Note: the PDK is modified. The flow below ran on IHP SG13G2 with a modified .lib file, in which the cells' delays, pin capacitances and power were randomly rescaled. The results are therefore not those of the original IHP SG13G2. The other PDK files (.lef, .gds, wire RC) are unchanged.

===== config.mk =====
export PLATFORM = ihp-sg13g2
export DESIGN_NAME = shift_div_seq
export DESIGN_NICKNAME = d
export VERILOG_FILES = /design/src/rtl/shift_div_seq.sv
export SDC_FILE = /design/constraint.sdc
export NUM_CORES = 1
export LEC_CHECK = 0
export ABC_AREA = 1
export BUFFER_PORTS_ARGS = -buffer_cell sg13g2_buf_2
export CORE_ASPECT_RATIO = 0.6
export CORE_MARGIN = 20
export CORE_UTILIZATION = 25
export CTS_BUF_LIST = sg13g2_buf_4 sg13g2_buf_8
export DETAILED_ROUTE_END_ITERATION = 6
export LIB_FILES = /design/modified/sg13g2_stdcell_typ_1p20V_25C.lib
export SLEW_MARGIN = 20
export SYNTH_ARGS = -nofsm -noshare
export SYNTH_HDL_FRONTEND = slang
export SYNTH_SLANG_ARGS = --single-unit

===== constraint.sdc =====
create_clock -name clk -period 1.7 [get_ports clk]
set_input_delay 0 -clock clk [delete_from_list [all_inputs] [get_ports clk]]
set_output_delay 0 -clock clk [all_outputs]
set_load 0.02 [all_outputs]

===== src/rtl/shift_div_seq.sv =====
// Sequential unsigned restoring divider producing one quotient bit per clock,
// with a start/in_ready request handshake and an out_valid/out_ready result handshake.
module shift_div_seq #(
  parameter int WIDTH = 8,
  parameter int CW    = 4
) (
  input  logic             clk,
  input  logic             rst,
  input  logic             start,
  input  logic [WIDTH-1:0] dividend,
  input  logic [WIDTH-1:0] divisor,
  output logic             in_ready,
  output logic [WIDTH-1:0] quotient,
  output logic [WIDTH-1:0] remainder,
  output logic             div_zero,
  output logic             out_valid,
  input  logic             out_ready
);

  localparam logic [1:0] IDLE = 2'd0;
  localparam logic [1:0] CALC = 2'd1;
  localparam logic [1:0] DONE = 2'd2;

  logic [1:0]       state;
  logic [WIDTH-1:0] a;
  logic [WIDTH-1:0] d;
  logic [WIDTH-1:0] r;
  logic [CW-1:0]    count;

  logic [WIDTH:0]   trial;
  logic             q_bit;
  logic [WIDTH-1:0] r_next;
  logic [WIDTH-1:0] a_next;

  // One restoring step: the trial carries an extra MSB so its sign says
  // whether the shifted partial remainder was at least the divisor.
  always_comb begin
    trial  = {r, a[WIDTH-1]} - {1'b0, d};
    q_bit  = ~trial[WIDTH];
    r_next = q_bit ? trial[WIDTH-1:0] : {r[WIDTH-2:0], a[WIDTH-1]};
    a_next = {a[WIDTH-2:0], q_bit};
  end

  assign in_ready  = (state == IDLE);
  assign out_valid = (state == DONE);

  // NOTE: all state here is updated with non-blocking assignments so every
  // register samples the pre-edge values, independent of statement order.
  always_ff @(posedge clk or posedge rst) begin
    if (rst) begin
      state     <= IDLE;
      a         <= '0;
      d         <= '0;
      r         <= '0;
      count     <= '0;
      quotient  <= '0;
      remainder <= '0;
      div_zero  <= 1'b0;
    end else begin
      case (state)
        IDLE: begin
          if (start) begin
            if (divisor == '0) begin
              quotient  <= '1;
              remainder <= dividend;
              div_zero  <= 1'b1;
              state     <= DONE;
            end else begin
              a        <= dividend;
              d        <= divisor;
              r        <= '0;
              count    <= '0;
              div_zero <= 1'b0;
              state    <= CALC;
            end
          end
        end
        CALC: begin
          a     <= a_next;
          r     <= r_next;
          count <= count + 1'b1;
          if (count == CW'(WIDTH - 1)) begin
            quotient  <= a_next;
            remainder <= r_next;
            state     <= DONE;
          end
        end
        DONE: begin
          if (out_ready) begin
            div_zero <= 1'b0;
            state    <= IDLE;
          end
        end
        default: state <= IDLE;
      endcase
    end
  end

endmodule


===== ihp-sg13g2_excerpts/config.mk =====
# From ihp-sg13g2/config.mk (excerpt)
# The design's config.mk overrides what is set with ?=.
export DONT_USE_CELLS += \
sg13g2_lgcp_1 \
sg13g2_sighold \
sg13g2_slgcp_1 \
sg13g2_dfrbp_2
export IO_PLACER_V ?= Metal2
export IO_PLACER_H ?= Metal3
export CORE_MARGIN ?= 17.5
export PLACE_DENSITY ?= 0.65
export MIN_ROUTING_LAYER    ?= Metal2
export MAX_ROUTING_LAYER    ?= Metal5

===== ihp-sg13g2_excerpts/tech.lef =====
# From ihp-sg13g2/lef/sg13g2_tech.lef (excerpt)
LAYER Metal2
  TYPE ROUTING ;
  DIRECTION VERTICAL ;
  PITCH 0.48 ;
  WIDTH 0.20 ;
END Metal2
LAYER Metal3
  TYPE ROUTING ;
  DIRECTION HORIZONTAL ;
  PITCH 0.42 ;
  WIDTH 0.20 ;
END Metal3
LAYER Metal4
  TYPE ROUTING ;
  DIRECTION VERTICAL ;
  PITCH 0.48 ;
  WIDTH 0.20 ;
END Metal4
LAYER Metal5
  TYPE ROUTING ;
  DIRECTION HORIZONTAL ;
  PITCH 0.42 ;
  WIDTH 0.20 ;
END Metal5
# From ihp-sg13g2/lef/sg13g2_stdcell.lef (excerpt)
SITE CoreSite
  CLASS CORE ;
  SIZE 0.48 BY 3.78 ;
END CoreSite

===== ihp-sg13g2_excerpts/setRC.tcl =====
# From ihp-sg13g2/setRC.tcl (excerpt)
# Resistance in kohm and capacitance in pF, per um of wire. Final timing uses extracted values instead.
set_layer_rc -layer Metal2 -resistance 2.53519E-03 -capacitance 1.69121E-04
set_layer_rc -layer Metal3 -resistance 1.54329E-03 -capacitance 1.82832E-04
set_layer_rc -layer Metal4 -resistance 6.31424E-04 -capacitance 1.66454E-04
set_layer_rc -layer Metal5 -resistance 6.84051E-04 -capacitance 8.57431E-05
set_wire_rc -signal -resistance 2.07259E-03 -capacitance 1.73072E-04
set_wire_rc -clock -resistance 2.48603E-03 -capacitance 1.44812E-04

===== ihp-sg13g2_excerpts/modified/cells.lib =====
/* modified .lib: these are not the original PDK's values */
/* An excerpt, not the whole library; the values are the modified ones that the flow read. It holds,
   for a selection of cell families, the type with the most instances after synthesis of the first
   run. It also covers part of the worst setup path after layout of the first run. Some of that
   path's arcs have their delay table, with only the index points near the path's slews and loads.
   Of an arc's conditions, only those that set its delay on the path are kept. The other tables are
   samples, cut to their first index points. Everything else is left out. */
/* /design/modified/sg13g2_stdcell_typ_1p20V_25C.lib (modified) */
library (sg13g2_stdcell_typ_1p20V_25C) {
  delay_model : table_lookup;
  capacitive_load_unit (1,pf);
  leakage_power_unit : "1pW";
  time_unit : "1ns";
  voltage_unit : "1V";
  input_threshold_pct_fall : 50;
  input_threshold_pct_rise : 50;
  nom_voltage : 1.2;
  output_threshold_pct_fall : 50;
  output_threshold_pct_rise : 50;
  slew_lower_threshold_pct_fall : 20;
  slew_lower_threshold_pct_rise : 20;
  slew_upper_threshold_pct_fall : 80;
  slew_upper_threshold_pct_rise : 80;
  power_lut_template (POWER_7x7ds1) {
    variable_1 : input_transition_time;
    variable_2 : total_output_net_capacitance;
  }
  lu_table_template (TIMING_DELAY_7x7ds1) {
    variable_1 : input_net_transition;
    variable_2 : total_output_net_capacitance;
  }
  power_lut_template (passive_POWER_7x1ds1) {
    variable_1 : input_transition_time;
  }
  cell (sg13g2_a21oi_1) {
    area : 9.072;
    cell_leakage_power : 50.3699;
    pin (Y) {
      direction : "output";
      function : "!((A1*A2)+B1)";
      timing () {
        related_pin : "A1";
        timing_sense : negative_unate;
        timing_type : combinational;
        cell_rise (TIMING_DELAY_7x7ds1) {
          index_1 ("0.0186, 0.0966, 0.174");
          index_2 ("0.001, 0.0234");
          values ( \
            "0.0572304, 0.218018", \
            "0.0886303, 0.257618", \
            "0.105819, 0.290911" \
          );
        }
      }
    }
    pin (A1) {
      direction : "input";
      capacitance : 0.00226044;
    }
    pin (A2) {
      direction : "input";
      capacitance : 0.00228712;
    }
    pin (B1) {
      direction : "input";
      capacitance : 0.00215872;
    }
  }
  cell (sg13g2_buf_1) {
    area : 7.2576;
    cell_leakage_power : 88.2536;
    pin (X) {
      direction : "output";
      function : "A";
      timing () {
        related_pin : "A";
        timing_sense : positive_unate;
        timing_type : combinational;
        cell_fall (TIMING_DELAY_7x7ds1) {
          index_1 ("0.0966, 0.174");
          index_2 ("0.001, 0.0234");
          values ( \
            "0.102578, 0.170563", \
            "0.126505, 0.196157" \
          );
        }
      }
    }
    pin (A) {
      direction : "input";
      capacitance : 0.00185598;
    }
  }
  cell (sg13g2_dfrbpq_1) {
    area : 48.9888;
    cell_leakage_power : 204.206;
    pin (Q) {
      direction : "output";
      function : "IQ";
      timing () {
        related_pin : "CLK";
        timing_sense : non_unate;
        timing_type : rising_edge;
        cell_rise (TIMING_DELAY_7x7ds1) {
          index_1 ("0.0186, 0.0966");
          index_2 ("0.001, 0.0234, 0.039");
          values ( \
            "0.200079, 0.283592, 0.339036", \
            "0.24817, 0.332419, 0.388012" \
          );
        }
      }
    }
    pin (CLK) {
      direction : "input";
      capacitance : 0.00227114;
      internal_power () {
        rise_power (passive_POWER_7x1ds1) {
          index_1 ("0.0186, 0.0966");
          values ( \
            "0.0122619, 0.0118332" \
          );
        }
      }
    }
    pin (D) {
      direction : "input";
      capacitance : 0.00116409;
    }
    pin (RESET_B) {
      direction : "input";
      capacitance : 0.00417106;
    }
    ff (IQ,IQN) {
      clear : "RESET_B'";
      clocked_on : "CLK";
      next_state : "D";
    }
  }
  cell (sg13g2_inv_1) {
    area : 5.4432;
    cell_leakage_power : 44.1022;
    pin (Y) {
      direction : "output";
      function : "!(A)";
      timing () {
        related_pin : "A";
        timing_sense : negative_unate;
        timing_type : combinational;
        cell_rise (TIMING_DELAY_7x7ds1) {
          index_1 ("0.0186, 0.0966");
          index_2 ("0.001, 0.0234");
          values ( \
            "0.0172743, 0.0713134", \
            "0.0334601, 0.106998" \
          );
        }
      }
    }
    pin (A) {
      direction : "input";
      capacitance : 0.00312552;
    }
  }
  cell (sg13g2_mux2_1) {
    area : 18.144;
    cell_leakage_power : 204.461;
    pin (X) {
      direction : "output";
      function : "(!S*A0)+(S*A1)";
      timing () {
        related_pin : "A1";
        timing_sense : positive_unate;
        timing_type : combinational;
        cell_fall (TIMING_DELAY_7x7ds1) {
          index_1 ("0.0186, 0.0966, 0.174");
          index_2 ("0.001, 0.0234");
          values ( \
            "0.0843843, 0.149438", \
            "0.111947, 0.17786", \
            "0.132848, 0.20061" \
          );
        }
      }
    }
    pin (A0) {
      direction : "input";
      capacitance : 0.002002;
    }
    pin (A1) {
      direction : "input";
      capacitance : 0.00207692;
    }
    pin (S) {
      direction : "input";
      capacitance : 0.00363622;
    }
  }
  cell (sg13g2_nand2_1) {
    area : 7.2576;
    cell_leakage_power : 47.1224;
    pin (Y) {
      direction : "output";
      function : "!(A*B)";
      internal_power () {
        related_pin : "B";
        rise_power (POWER_7x7ds1) {
          index_1 ("0.0186, 0.0966, 0.174");
          index_2 ("0.001, 0.0234, 0.039");
          values ( \
            "0.00232096, 0.00249651, 0.00246714", \
            "0.00213945, 0.00233454, 0.00234072", \
            "0.00227787, 0.00226116, 0.00230532" \
          );
        }
      }
    }
    pin (A) {
      direction : "input";
      capacitance : 0.00256848;
    }
    pin (B) {
      direction : "input";
      capacitance : 0.00265053;
    }
  }
  cell (sg13g2_nand2_2) {
    area : 10.8864;
    pin (Y) {
      direction : "output";
      function : "!(A*B)";
      timing () {
        related_pin : "A";
        timing_sense : negative_unate;
        timing_type : combinational;
        cell_fall (TIMING_DELAY_7x7ds1) {
          index_1 ("0.0186, 0.0966");
          index_2 ("0.001, 0.0468, 0.078");
          values ( \
            "0.0244279, 0.113069, 0.171587", \
            "0.0428245, 0.149499, 0.208728" \
          );
        }
      }
    }
    pin (A) {
      direction : "input";
      capacitance : 0.00497654;
    }
    pin (B) {
      direction : "input";
      capacitance : 0.00508469;
    }
  }
  cell (sg13g2_nor2_1) {
    area : 7.2576;
    cell_leakage_power : 58.8757;
    pin (Y) {
      direction : "output";
      function : "!(A+B)";
      internal_power () {
        related_pin : "B";
        rise_power (POWER_7x7ds1) {
          index_1 ("0.0186, 0.0966");
          index_2 ("0.001, 0.0234");
          values ( \
            "0.00300584, 0.00356805", \
            "0.00289359, 0.00322721" \
          );
        }
      }
    }
    pin (A) {
      direction : "input";
      capacitance : 0.00319271;
    }
    pin (B) {
      direction : "input";
      capacitance : 0.00306501;
    }
  }
  cell (sg13g2_nor3_2) {
    area : 16.3296;
    pin (Y) {
      direction : "output";
      function : "!(A+B+C)";
      timing () {
        related_pin : "C";
        timing_sense : negative_unate;
        timing_type : combinational;
        cell_fall (TIMING_DELAY_7x7ds1) {
          index_1 ("0.0186, 0.0966");
          index_2 ("0.001, 0.0468");
          values ( \
            "0.016656, 0.0570295", \
            "0.0329768, 0.0923104" \
          );
        }
      }
    }
    pin (A) {
      direction : "input";
      capacitance : 0.00604767;
    }
    pin (B) {
      direction : "input";
      capacitance : 0.00603939;
    }
    pin (C) {
      direction : "input";
      capacitance : 0.00585044;
    }
  }
  cell (sg13g2_o21ai_1) {
    area : 9.072;
    cell_leakage_power : 106.378;
    pin (Y) {
      direction : "output";
      function : "!((A1+A2)*B1)";
      timing () {
        related_pin : "A1";
        timing_sense : negative_unate;
        timing_type : combinational;
        cell_rise (TIMING_DELAY_7x7ds1) {
          index_1 ("0.0186, 0.0966");
          index_2 ("0.001, 0.0234, 0.039");
          values ( \
            "0.0842203, 0.28177, 0.41704", \
            "0.120139, 0.3226, 0.458227" \
          );
        }
      }
    }
    pin (A1) {
      direction : "input";
      capacitance : 0.00350641;
    }
    pin (A2) {
      direction : "input";
      capacitance : 0.00347422;
    }
    pin (B1) {
      direction : "input";
      capacitance : 0.00333802;
    }
  }
  cell (sg13g2_xnor2_1) {
    area : 14.5152;
    cell_leakage_power : 112.965;
    pin (Y) {
      direction : "output";
      function : "!(A^B)";
      timing () {
        related_pin : "B";
        timing_sense : positive_unate;
        timing_type : combinational;
        when : "A";
        cell_fall (TIMING_DELAY_7x7ds1) {
          index_1 ("0.0186, 0.0966");
          index_2 ("0.001, 0.0234");
          values ( \
            "0.0510773, 0.115865", \
            "0.0738102, 0.140311" \
          );
        }
      }
    }
    pin (A) {
      direction : "input";
      capacitance : 0.00528448;
    }
    pin (B) {
      direction : "input";
      capacitance : 0.00478301;
    }
  }
}

(results with the modified .lib)
Use of the excerpt's cells after synthesis of the first run
{"cell_type": "nand2_1", "n": 48, "area_um2": 348.4}
{"cell_type": "inv_1", "n": 48, "area_um2": 261.3}
{"cell_type": "dfrbpq_1", "n": 47, "area_um2": 2302.5}
{"cell_type": "nor2_1", "n": 46, "area_um2": 333.8}
{"cell_type": "o21ai_1", "n": 21, "area_um2": 190.5}
{"cell_type": "a21oi_1", "n": 15, "area_um2": 136.1}
{"cell_type": "xnor2_1", "n": 8, "area_um2": 116.1}
{"cell_type": "nand2_2", "n": 8, "area_um2": 87.1}
{"cell_type": "buf_1", "n": 7, "area_um2": 50.8}
{"cell_type": "nor3_2", "n": 6, "area_um2": 98.0}
{"cell_type": "mux2_1", "n": 1, "area_um2": 18.1}
{"cell_type": "types not in the excerpt (11)", "n": 61, "area_um2": 641.9}
{"cell_type": "all cells", "n": 316, "area_um2": 4584.6}

Slew, load and delay along the final worst setup path of the first run
Extracted parasitics: loads include the wires, and delays are computed at the effective capacitance, not at the whole load.
{"block": "layout_path_start", "path_type": "register to register", "launch_clk_at_ns": 0.2068}
{"cell_type": "dfrbpq_1", "arc": "CLK to Q", "edges": "rise to rise", "wire_delay_in_ns": 0.0000, "input_slew_ns": 0.0338, "load_cap_pF": 0.0164, "arc_delay_ns": 0.2667, "out_arrival_ns": 0.4735}
{"cell_type": "inv_4", "arc": "A to Y", "edges": "rise to fall", "wire_delay_in_ns": 0.0001, "input_slew_ns": 0.0953, "load_cap_pF": 0.0152, "arc_delay_ns": 0.0375, "out_arrival_ns": 0.5112}
{"cell_type": "nand2_2", "arc": "A to Y", "edges": "fall to rise", "wire_delay_in_ns": 0.0001, "input_slew_ns": 0.0248, "load_cap_pF": 0.0148, "arc_delay_ns": 0.0373, "out_arrival_ns": 0.5486}
{"cell_type": "nor2b_2", "arc": "B_N to Y", "edges": "rise to rise", "wire_delay_in_ns": 0.0002, "input_slew_ns": 0.0418, "load_cap_pF": 0.0156, "arc_delay_ns": 0.1010, "out_arrival_ns": 0.6498}
{"cell_type": "nor2b_2", "arc": "A to Y", "edges": "rise to fall", "wire_delay_in_ns": 0.0002, "input_slew_ns": 0.0629, "load_cap_pF": 0.0074, "arc_delay_ns": 0.0311, "out_arrival_ns": 0.6811}
{"cell_type": "nor2b_2", "arc": "A to Y", "edges": "fall to rise", "wire_delay_in_ns": 0.0001, "input_slew_ns": 0.0228, "load_cap_pF": 0.0149, "arc_delay_ns": 0.0557, "out_arrival_ns": 0.7368}
{"cell_type": "nor2b_2", "arc": "A to Y", "edges": "rise to fall", "wire_delay_in_ns": 0.0000, "input_slew_ns": 0.0587, "load_cap_pF": 0.0066, "arc_delay_ns": 0.0292, "out_arrival_ns": 0.7661}
{"cell_type": "nor2b_2", "arc": "A to Y", "edges": "fall to rise", "wire_delay_in_ns": 0.0001, "input_slew_ns": 0.0220, "load_cap_pF": 0.0152, "arc_delay_ns": 0.0563, "out_arrival_ns": 0.8224}
{"cell_type": "nor2b_2", "arc": "A to Y", "edges": "rise to fall", "wire_delay_in_ns": 0.0001, "input_slew_ns": 0.0598, "load_cap_pF": 0.0066, "arc_delay_ns": 0.0296, "out_arrival_ns": 0.8521}
{"cell_type": "nor2b_2", "arc": "A to Y", "edges": "fall to rise", "wire_delay_in_ns": 0.0001, "input_slew_ns": 0.0219, "load_cap_pF": 0.0168, "arc_delay_ns": 0.0597, "out_arrival_ns": 0.9119}
{"cell_type": "nor2b_2", "arc": "A to Y", "edges": "rise to fall", "wire_delay_in_ns": 0.0001, "input_slew_ns": 0.0646, "load_cap_pF": 0.0067, "arc_delay_ns": 0.0307, "out_arrival_ns": 0.9427}
{"cell_type": "nor2b_2", "arc": "A to Y", "edges": "fall to rise", "wire_delay_in_ns": 0.0001, "input_slew_ns": 0.0220, "load_cap_pF": 0.0188, "arc_delay_ns": 0.0643, "out_arrival_ns": 1.0071}
{"cell_type": "nor2b_2", "arc": "A to Y", "edges": "rise to fall", "wire_delay_in_ns": 0.0002, "input_slew_ns": 0.0705, "load_cap_pF": 0.0120, "arc_delay_ns": 0.0384, "out_arrival_ns": 1.0457}
{"cell_type": "nor2b_2", "arc": "A to Y", "edges": "fall to rise", "wire_delay_in_ns": 0.0001, "input_slew_ns": 0.0274, "load_cap_pF": 0.0074, "arc_delay_ns": 0.0398, "out_arrival_ns": 1.0856}
{"cell_type": "nor3_2", "arc": "C to Y", "edges": "rise to fall", "wire_delay_in_ns": 0.0001, "input_slew_ns": 0.0372, "load_cap_pF": 0.0088, "arc_delay_ns": 0.0282, "out_arrival_ns": 1.1139}
{"cell_type": "nor2b_1", "arc": "A to Y", "edges": "fall to rise", "wire_delay_in_ns": 0.0001, "input_slew_ns": 0.0288, "load_cap_pF": 0.0071, "arc_delay_ns": 0.0567, "out_arrival_ns": 1.1707}
{"cell_type": "nor2b_2", "arc": "A to Y", "edges": "rise to fall", "wire_delay_in_ns": 0.0001, "input_slew_ns": 0.0572, "load_cap_pF": 0.0052, "arc_delay_ns": 0.0274, "out_arrival_ns": 1.1981}
{"cell_type": "xnor2_1", "arc": "B to Y", "edges": "fall to fall", "wire_delay_in_ns": 0.0000, "input_slew_ns": 0.0203, "load_cap_pF": 0.0169, "arc_delay_ns": 0.0974, "out_arrival_ns": 1.2955}
{"cell_type": "inv_1", "arc": "A to Y", "edges": "fall to rise", "wire_delay_in_ns": 0.0002, "input_slew_ns": 0.0834, "load_cap_pF": 0.0057, "arc_delay_ns": 0.0453, "out_arrival_ns": 1.3410}
{"cell_type": "nand2_2", "arc": "A to Y", "edges": "rise to fall", "wire_delay_in_ns": 0.0000, "input_slew_ns": 0.0354, "load_cap_pF": 0.0381, "arc_delay_ns": 0.1028, "out_arrival_ns": 1.4438}
{"cell_type": "buf_1", "arc": "A to X", "edges": "fall to fall", "wire_delay_in_ns": 0.0009, "input_slew_ns": 0.1274, "load_cap_pF": 0.0052, "arc_delay_ns": 0.1251, "out_arrival_ns": 1.5697}
{"cell_type": "mux2_1", "arc": "A1 to X", "edges": "fall to fall", "wire_delay_in_ns": 0.0001, "input_slew_ns": 0.0352, "load_cap_pF": 0.0016, "arc_delay_ns": 0.0919, "out_arrival_ns": 1.6617}
{"block": "layout_path_end", "arrival_time_ns": 1.6617, "t_required_ns": 1.7633, "path_slack_ns": 0.1016}

(results with the modified .lib)
==> results of run 1 <==
[flip-flops by register name (all words and copies together) (netlist names)]
signal     flops
state          2
d              8
count          4
remainder      8
quotient       8
r              8
div_zero       1
a              8
[report_power, final]
group	switching [mW]	internal, mW	total (mW)
Clock	0.247	0.351	0.599
Combinational	1.00	0.867	1.87
Sequential	0.189	2.32	2.51
[cell families (layout without fill, tap and decap cells)]
| group | Yosys count | count (layout) | synth area share [%] |
|---|---|---|---|
| simple gates | 157 | 157 | 30.0 |
| buf+inv | 56 | 121 | 7.04 |
| flops | 47 | 47 | 50.2 |
| compound gates | 46 | 46 | 9.49 |
| xor+xnor | 9 | 9 | 2.85 |
| mux | 1 | 1 | 0.396 |
[layout by cell type, fill, tap and decap left out]
cell,Yosys,routed
a21oi_1,15,15
a22oi_1,10,10
buf_1,7,20
buf_2,0,39
buf_4,0,1
buf_8,0,9
dfrbpq_1,47,45
dfrbpq_2,0,2
dlygate4sd3_1,0,3
inv_1,48,48
inv_4,1,1
mux2_1,1,1
nand2_1,48,48
nand2_2,8,8
nand2b_1,10,10
nand3_1,1,1
nand3b_1,1,1
nand4_1,2,2
nor2_1,46,46
nor2_2,5,5
nor2b_1,10,10
nor2b_2,13,13
nor3_1,7,7
nor3_2,6,6
o21ai_1,21,21
xnor2_1,8,8
xor2_1,1,1
[cell type report]
class                      instances  area share, %
inverter                          49           5.12
clock buffer                      10           4.27
timing repair buffer              62           10.3
sequential                        47           43.4
multi-input combinational        213           36.9
[final timing paths]
path	endpoint	from	cells after the start	slack (ns)
max	quotient[0]	a[7]	21	0.10
max in group asynchronous	quotient[4]	rst	4	0.98
min in group asynchronous	remainder[7]	rst	2	0.15
min	d[2]	divisor[2]	3	0.01
min reg2reg	count[1]	count[1]	2	0.34
max reg2reg	quotient[0]	a[7]	21	0.10
[routing by layer]
layer   routed length, µm  GRT usage, %
Metal5                  0             0
Metal4                  7             0
Metal3               5190          8.72
Metal2               3680          7.00
[stage by stage]
| step | cells | TNS, ns | area [µm²] | util [%] |
|---|---|---|---|---|
| 6_report | 381 | 0 | 5310 | 29.9 |
| 5_1_grt | 381 | -0.00754 | 5310 | 29.9 |
| 4_1_cts | 380 | 0 | 5300 | 29.8 |
| 3_5_place_dp | 367 | 0 | 5030 | 28.3 |
| 3_3_place_gp | 367 | 0 | 5030 | 28.3 |
| 2_1_floorplan | 316 | 0 | 4580 | - |
[repair_timing]
item	in CTS	in global routing
resized for setup	0	2
endpoints found under the hold margin	3	0
setup endpoints to repair	0	10
hold buffers	3	0
setup buffers	0	1
[worst max-delay path, stage by stage (launching register included)]
cell,delay (ns)
dfrbpq_1,0.27
inv_4,0.04
nand2_2,0.04
nor2b_2,0.10
nor2b_2,0.03
nor2b_2,0.06
nor2b_2,0.03
nor2b_2,0.06
nor2b_2,0.03
nor2b_2,0.06
nor2b_2,0.03
nor2b_2,0.06
nor2b_2,0.04
nor2b_2,0.04
nor3_2,0.03
nor2b_1,0.06
nor2b_2,0.03
xnor2_1,0.10
inv_1,0.05
nand2_2,0.10
buf_1,0.13
mux2_1,0.09
==> out/qor.csv, run 1 <==
metric;value;unit
outcome;completed;
cp_max_fo;7;
multi_input_area;1960;µm²
antenna_cells;0;
die_w;215;µm
critPathArrivalTime;1.66;ns
die_y;145;µm
netlist.area_leader.share;50.2;%
synth-seq-area-share;50.2;%
antenna_found_initial;0;
power.leakage;421;nW
grt_pass1_vias;2355;
finClkSkew;0.00209;ns
clkTransAtPathRegs;0.03;ns
synth.cell_area;4580;µm²
hold_violations;0;
overflow;0;
fillCellCount;1220;
synth_area_leaders;dfrbpq_1 (50%), nand2_1 (7.6%), nor2_1 (7.3%);
relSlewSlack;89.9;%
cp.required;1.76;ns
timing.hold.ws;0.0138;ns
drive_gt1_share;22.0;%
ant_nets;0;
synth_cells;316;
synth-seq-cells;47;
drt_iter0_drc;37;
std_cell_rows;27;
drc;0;
finalNetCount;402;
synth_ff_type;dfrbpq_1;
cts_max_level;3;
grt_use_total;3.99;%
synth_largest_area_cell;dfrbpq_1;
dp_hpwl;7300;µm
ioPinCount;39;
irDropWorstVdd;15.9;mV
setup.worst_path.end_class;flip-flop;
register_area;2310;µm²
insertion_delay;0.21;ns
pre_cts_slack;0.137;ns
gp_congestion;0.502;
cts_sinks;47;
max-cap-violations;0;
powerDensity;936;nW/µm²
timing_worst_setup_path_type;flip-flop to flip-flop;
fp.dieArea;31100;µm²
slew_violations;0;
finalSetupViolCount;0;
area_growth;15.9;%
p_total;4.97;mW
core_area;17800;µm²
cts_tree;done;
initial_core_util;25.8;%
io_buffer_count;38;
grt_max_degree;9;
wire_per_inst;23.3;µm
synthesis.nets;336;
hp-class;input pin to flip-flop;
drv_fanout;0;
worst_slew_pin_slew;0.253;ns
fin_ws;0.102;ns
fmaxAchievable;626;MHz
routed_via_density;5.52;
postSynthAreaPerCell;14.5;µm²
routed_wl;8880;µm
grt_first_pass_wirelength;14000;µm
critPathLaunchType;flip-flop;
min_period;1.60;ns
cts_root_buf;buf_8;
dr.pass1.iters;4;
vias;2102;
clockBufferDepth;2;
taps;0;
yosys_warnings;1;
cts_buffers;9;
ys_top_cells_by_count;inv_1 (48), nand2_1 (48), dfrbpq_1 (47), nor2_1 (46), o21ai_1 (21);
synth_cell_type_count;22;
timing.final.crit_share;94.0;%
No activity file was read; power rests on OpenSTA's default activity.
==> run 2: changes to the inputs <==
--- a/config.mk
+++ b/config.mk
@@ -12,6 +12,7 @@
 export CORE_UTILIZATION = 25
 export CTS_BUF_LIST = sg13g2_buf_4 sg13g2_buf_8
 export DETAILED_ROUTE_END_ITERATION = 6
+export HOLD_SLACK_MARGIN = 0.05
 export LIB_FILES = /design/modified/sg13g2_stdcell_typ_1p20V_25C.lib
 export SLEW_MARGIN = 20
 export SYNTH_ARGS = -nofsm -noshare
(results with the modified .lib)
==> out/qor.csv, run 2 (same netlist as run 1, synthesis figures left out) <==
metric;value;unit;change
r2r.worst_path.cells;21;;unchanged
path_delay_family;simple AND/OR/NAND/NOR gates;;
crit_chain;inv_4 > nand2_2 > nor2b_2 > nor2b_2 > nor2b_2 > nor2b_2 > nor2b_2 > nor2b_2 > nor2b_2 > nor2b_2 > nor2b_2 > nor2b_2 > nor2b_2 > nor3_2 > nor2b_1 > nor2b_2 > xnor2_1 > inv_1 > nand2_2 > buf_1 > mux2_1;;
timing_worst_setup_path_type;flip-flop to flip-flop;;
cp_max_fo;7;;unchanged
insertion_delay;0.21;ns;about the same
cts_sinks;47;;unchanged
hold_violations;0;;unchanged
hold_end;remainder[3];;
dp_hpwl;7300;µm;unchanged
finClkSkew;0.00194;ns;-0.000146 ns
power.leakage;420;nW;-0.16%
cp_slowest_cell;dfrbpq_1;;
vias;2117;;+0.71%
drv_fanout;0;;unchanged
post_dp_cell_area;5030;µm²;unchanged
use_metal2;7.17;%;+0.17 points
cts_tree;done;;
grt_use_metal4;0;%;unchanged
io_buffer_count;38;;unchanged
hold_depth;5;;+2
hp-class;input pin to flip-flop;;
cts_buffers;9;;unchanged
r2r_end;quotient[0];;
min-delay-start;dividend[3];;
gp_congestion;0.502;;unchanged
antenna_cells;0;;unchanged
die_w;215;µm;unchanged
area_growth;17.6;%;
ioPinCount;39;;unchanged
routed_wl;8980;µm;+1.0%
regToRegSetupSlack;0.10;ns;about the same
cts_max_level;3;;unchanged
final_cell_mix;inv_1 (48), nand2_1 (48), nor2_1 (46);;
use_metal3;8.66;%;-0.056 points
grt_first_pass_wirelength;14100;µm;+0.67%
startpoint;a[7];;
path_buf_inv;3;;unchanged
outcome;completed;;
relSlewSlack;90.0;%;about the same
drt_iter0_drc;41;;+11%
finalNetCount;407;;+1.2%
finalSetupViolCount;0;;unchanged
core_area;17800;µm²;unchanged
critPathLaunchType;flip-flop;;
grt_max_degree;9;;unchanged
ant_nets;0;;unchanged
overflow;0;;unchanged
powerDensity;924;nW/µm²;-1.4%
drc;0;;unchanged
post-route-cell-area;5390;µm²;+1.5%
irDropWorstVdd;15.9;mV;about the same
fp.dieArea;31100;µm²;unchanged
min_period;1.60;ns;+0.000281 ns
worst_path_most_repeated_cell;nor2b_2;;
cp.required;1.76;ns;about the same
wire_per_inst;23.3;µm;-0.27%
timing.final.crit_share;94.0;%;about the same
drive_gt1_share;21.8;%;-0.29 points
critPathArrivalTime;1.66;ns;about the same
grt.busiest_layer;Metal3;;
slowest_delay;0.27;ns;about the same
clockBufferDepth;2;;unchanged
clkTransAtPathRegs;0.03;ns;about the same
antenna_found_initial;0;;unchanged
max-cap-violations;0;;unchanged
fin_ws;0.101;ns;-0.000281 ns
grt_use_total;4.02;%;+0.022 points
die_y;145;µm;unchanged
cts_root_buf;buf_8;;
r2r_start;a[7];;
worst_slew_pin_slew;0.252;ns;-0.00147 ns
setup.worst_path.end_class;flip-flop;;
slew_violations;0;;unchanged
fmaxAchievable;626;MHz;about the same
initial_core_util;25.8;%;unchanged
grt_pass1_vias;2372;;+0.72%
pre_cts_slack;0.137;ns;unchanged
taps;0;;unchanged
dr.pass1.iters;4;;unchanged
routed_via_density;5.48;;-0.59%
worstSetupPathDepth;21;;unchanged
std_cell_rows;27;;unchanged
==> run 2: power by group <==
part,internal (mW),switching [mW]
Combinational,0.872,1.00
Clock,0.351,0.247
Sequential,2.32,0.190
Total,3.54,1.44
==> run 2: metrics by stage <==
stage          utilization (%)  TNS [ns]  hold slack [ns]  power, mW  instances
6_report                  30.3         0           0.0921       4.98        386
5_1_grt                   30.3  -0.00754           0.0992       5.28        386
4_1_cts                   30.3         0           0.0758       5.00        385
3_5_place_dp              28.3         0            0.214       4.39        367
3_3_place_gp              28.3         0            0.210       4.37        367
2_1_floorplan                -         0            0.120       3.89        316
==> run 2: metal layers <==
metal	routed length (µm)	up-vias
Metal4	7	0
Metal1	-	1156
Metal5	0	-
Metal2	3790	959
Metal3	5180	2
==> run 2: layout make-up <==
class | count | area (µm²)
Fill cell | 1212 | 12400
Sequential cell | 47 | 2310
Clock buffer | 10 | 227
Inverter | 49 | 272
Timing Repair Buffer | 67 | 630
Multi-Input combinational cell | 213 | 1960
==> run 2: worst reg2reg max path, stage delays in order, from the launching register on <==
cell and delay [ns]:
dfrbpq_1 0.27, inv_4 0.04, nand2_2 0.04, nor2b_2 0.10, nor2b_2 0.03, nor2b_2 0.06
nor2b_2 0.03, nor2b_2 0.06, nor2b_2 0.03, nor2b_2 0.06, nor2b_2 0.03, nor2b_2 0.06
nor2b_2 0.04, nor2b_2 0.04, nor3_2 0.03, nor2b_1 0.06, nor2b_2 0.03, xnor2_1 0.10
inv_1 0.05, nand2_2 0.10, buf_1 0.13, mux2_1 0.09
==> run 2: worst max-delay path by stage <==
stage | endpoint | slack, ns
finish | quotient[0] | 0.10
global route | quotient[0] | -0.008
CTS | remainder[4] | 0.12
detailed placement | remainder[4] | 0.14
global placement | remainder[4] | 0.15
floorplan | remainder[4] | 0.33
==> run 2: timing repair <==
item / in CTS / in global routing
endpoints found under the hold margin: 8 / 0
setup buffers: 0 / 1
hold buffers: 8 / 0
setup endpoints to repair: 0 / 10
gates resized for setup: 0 / 2
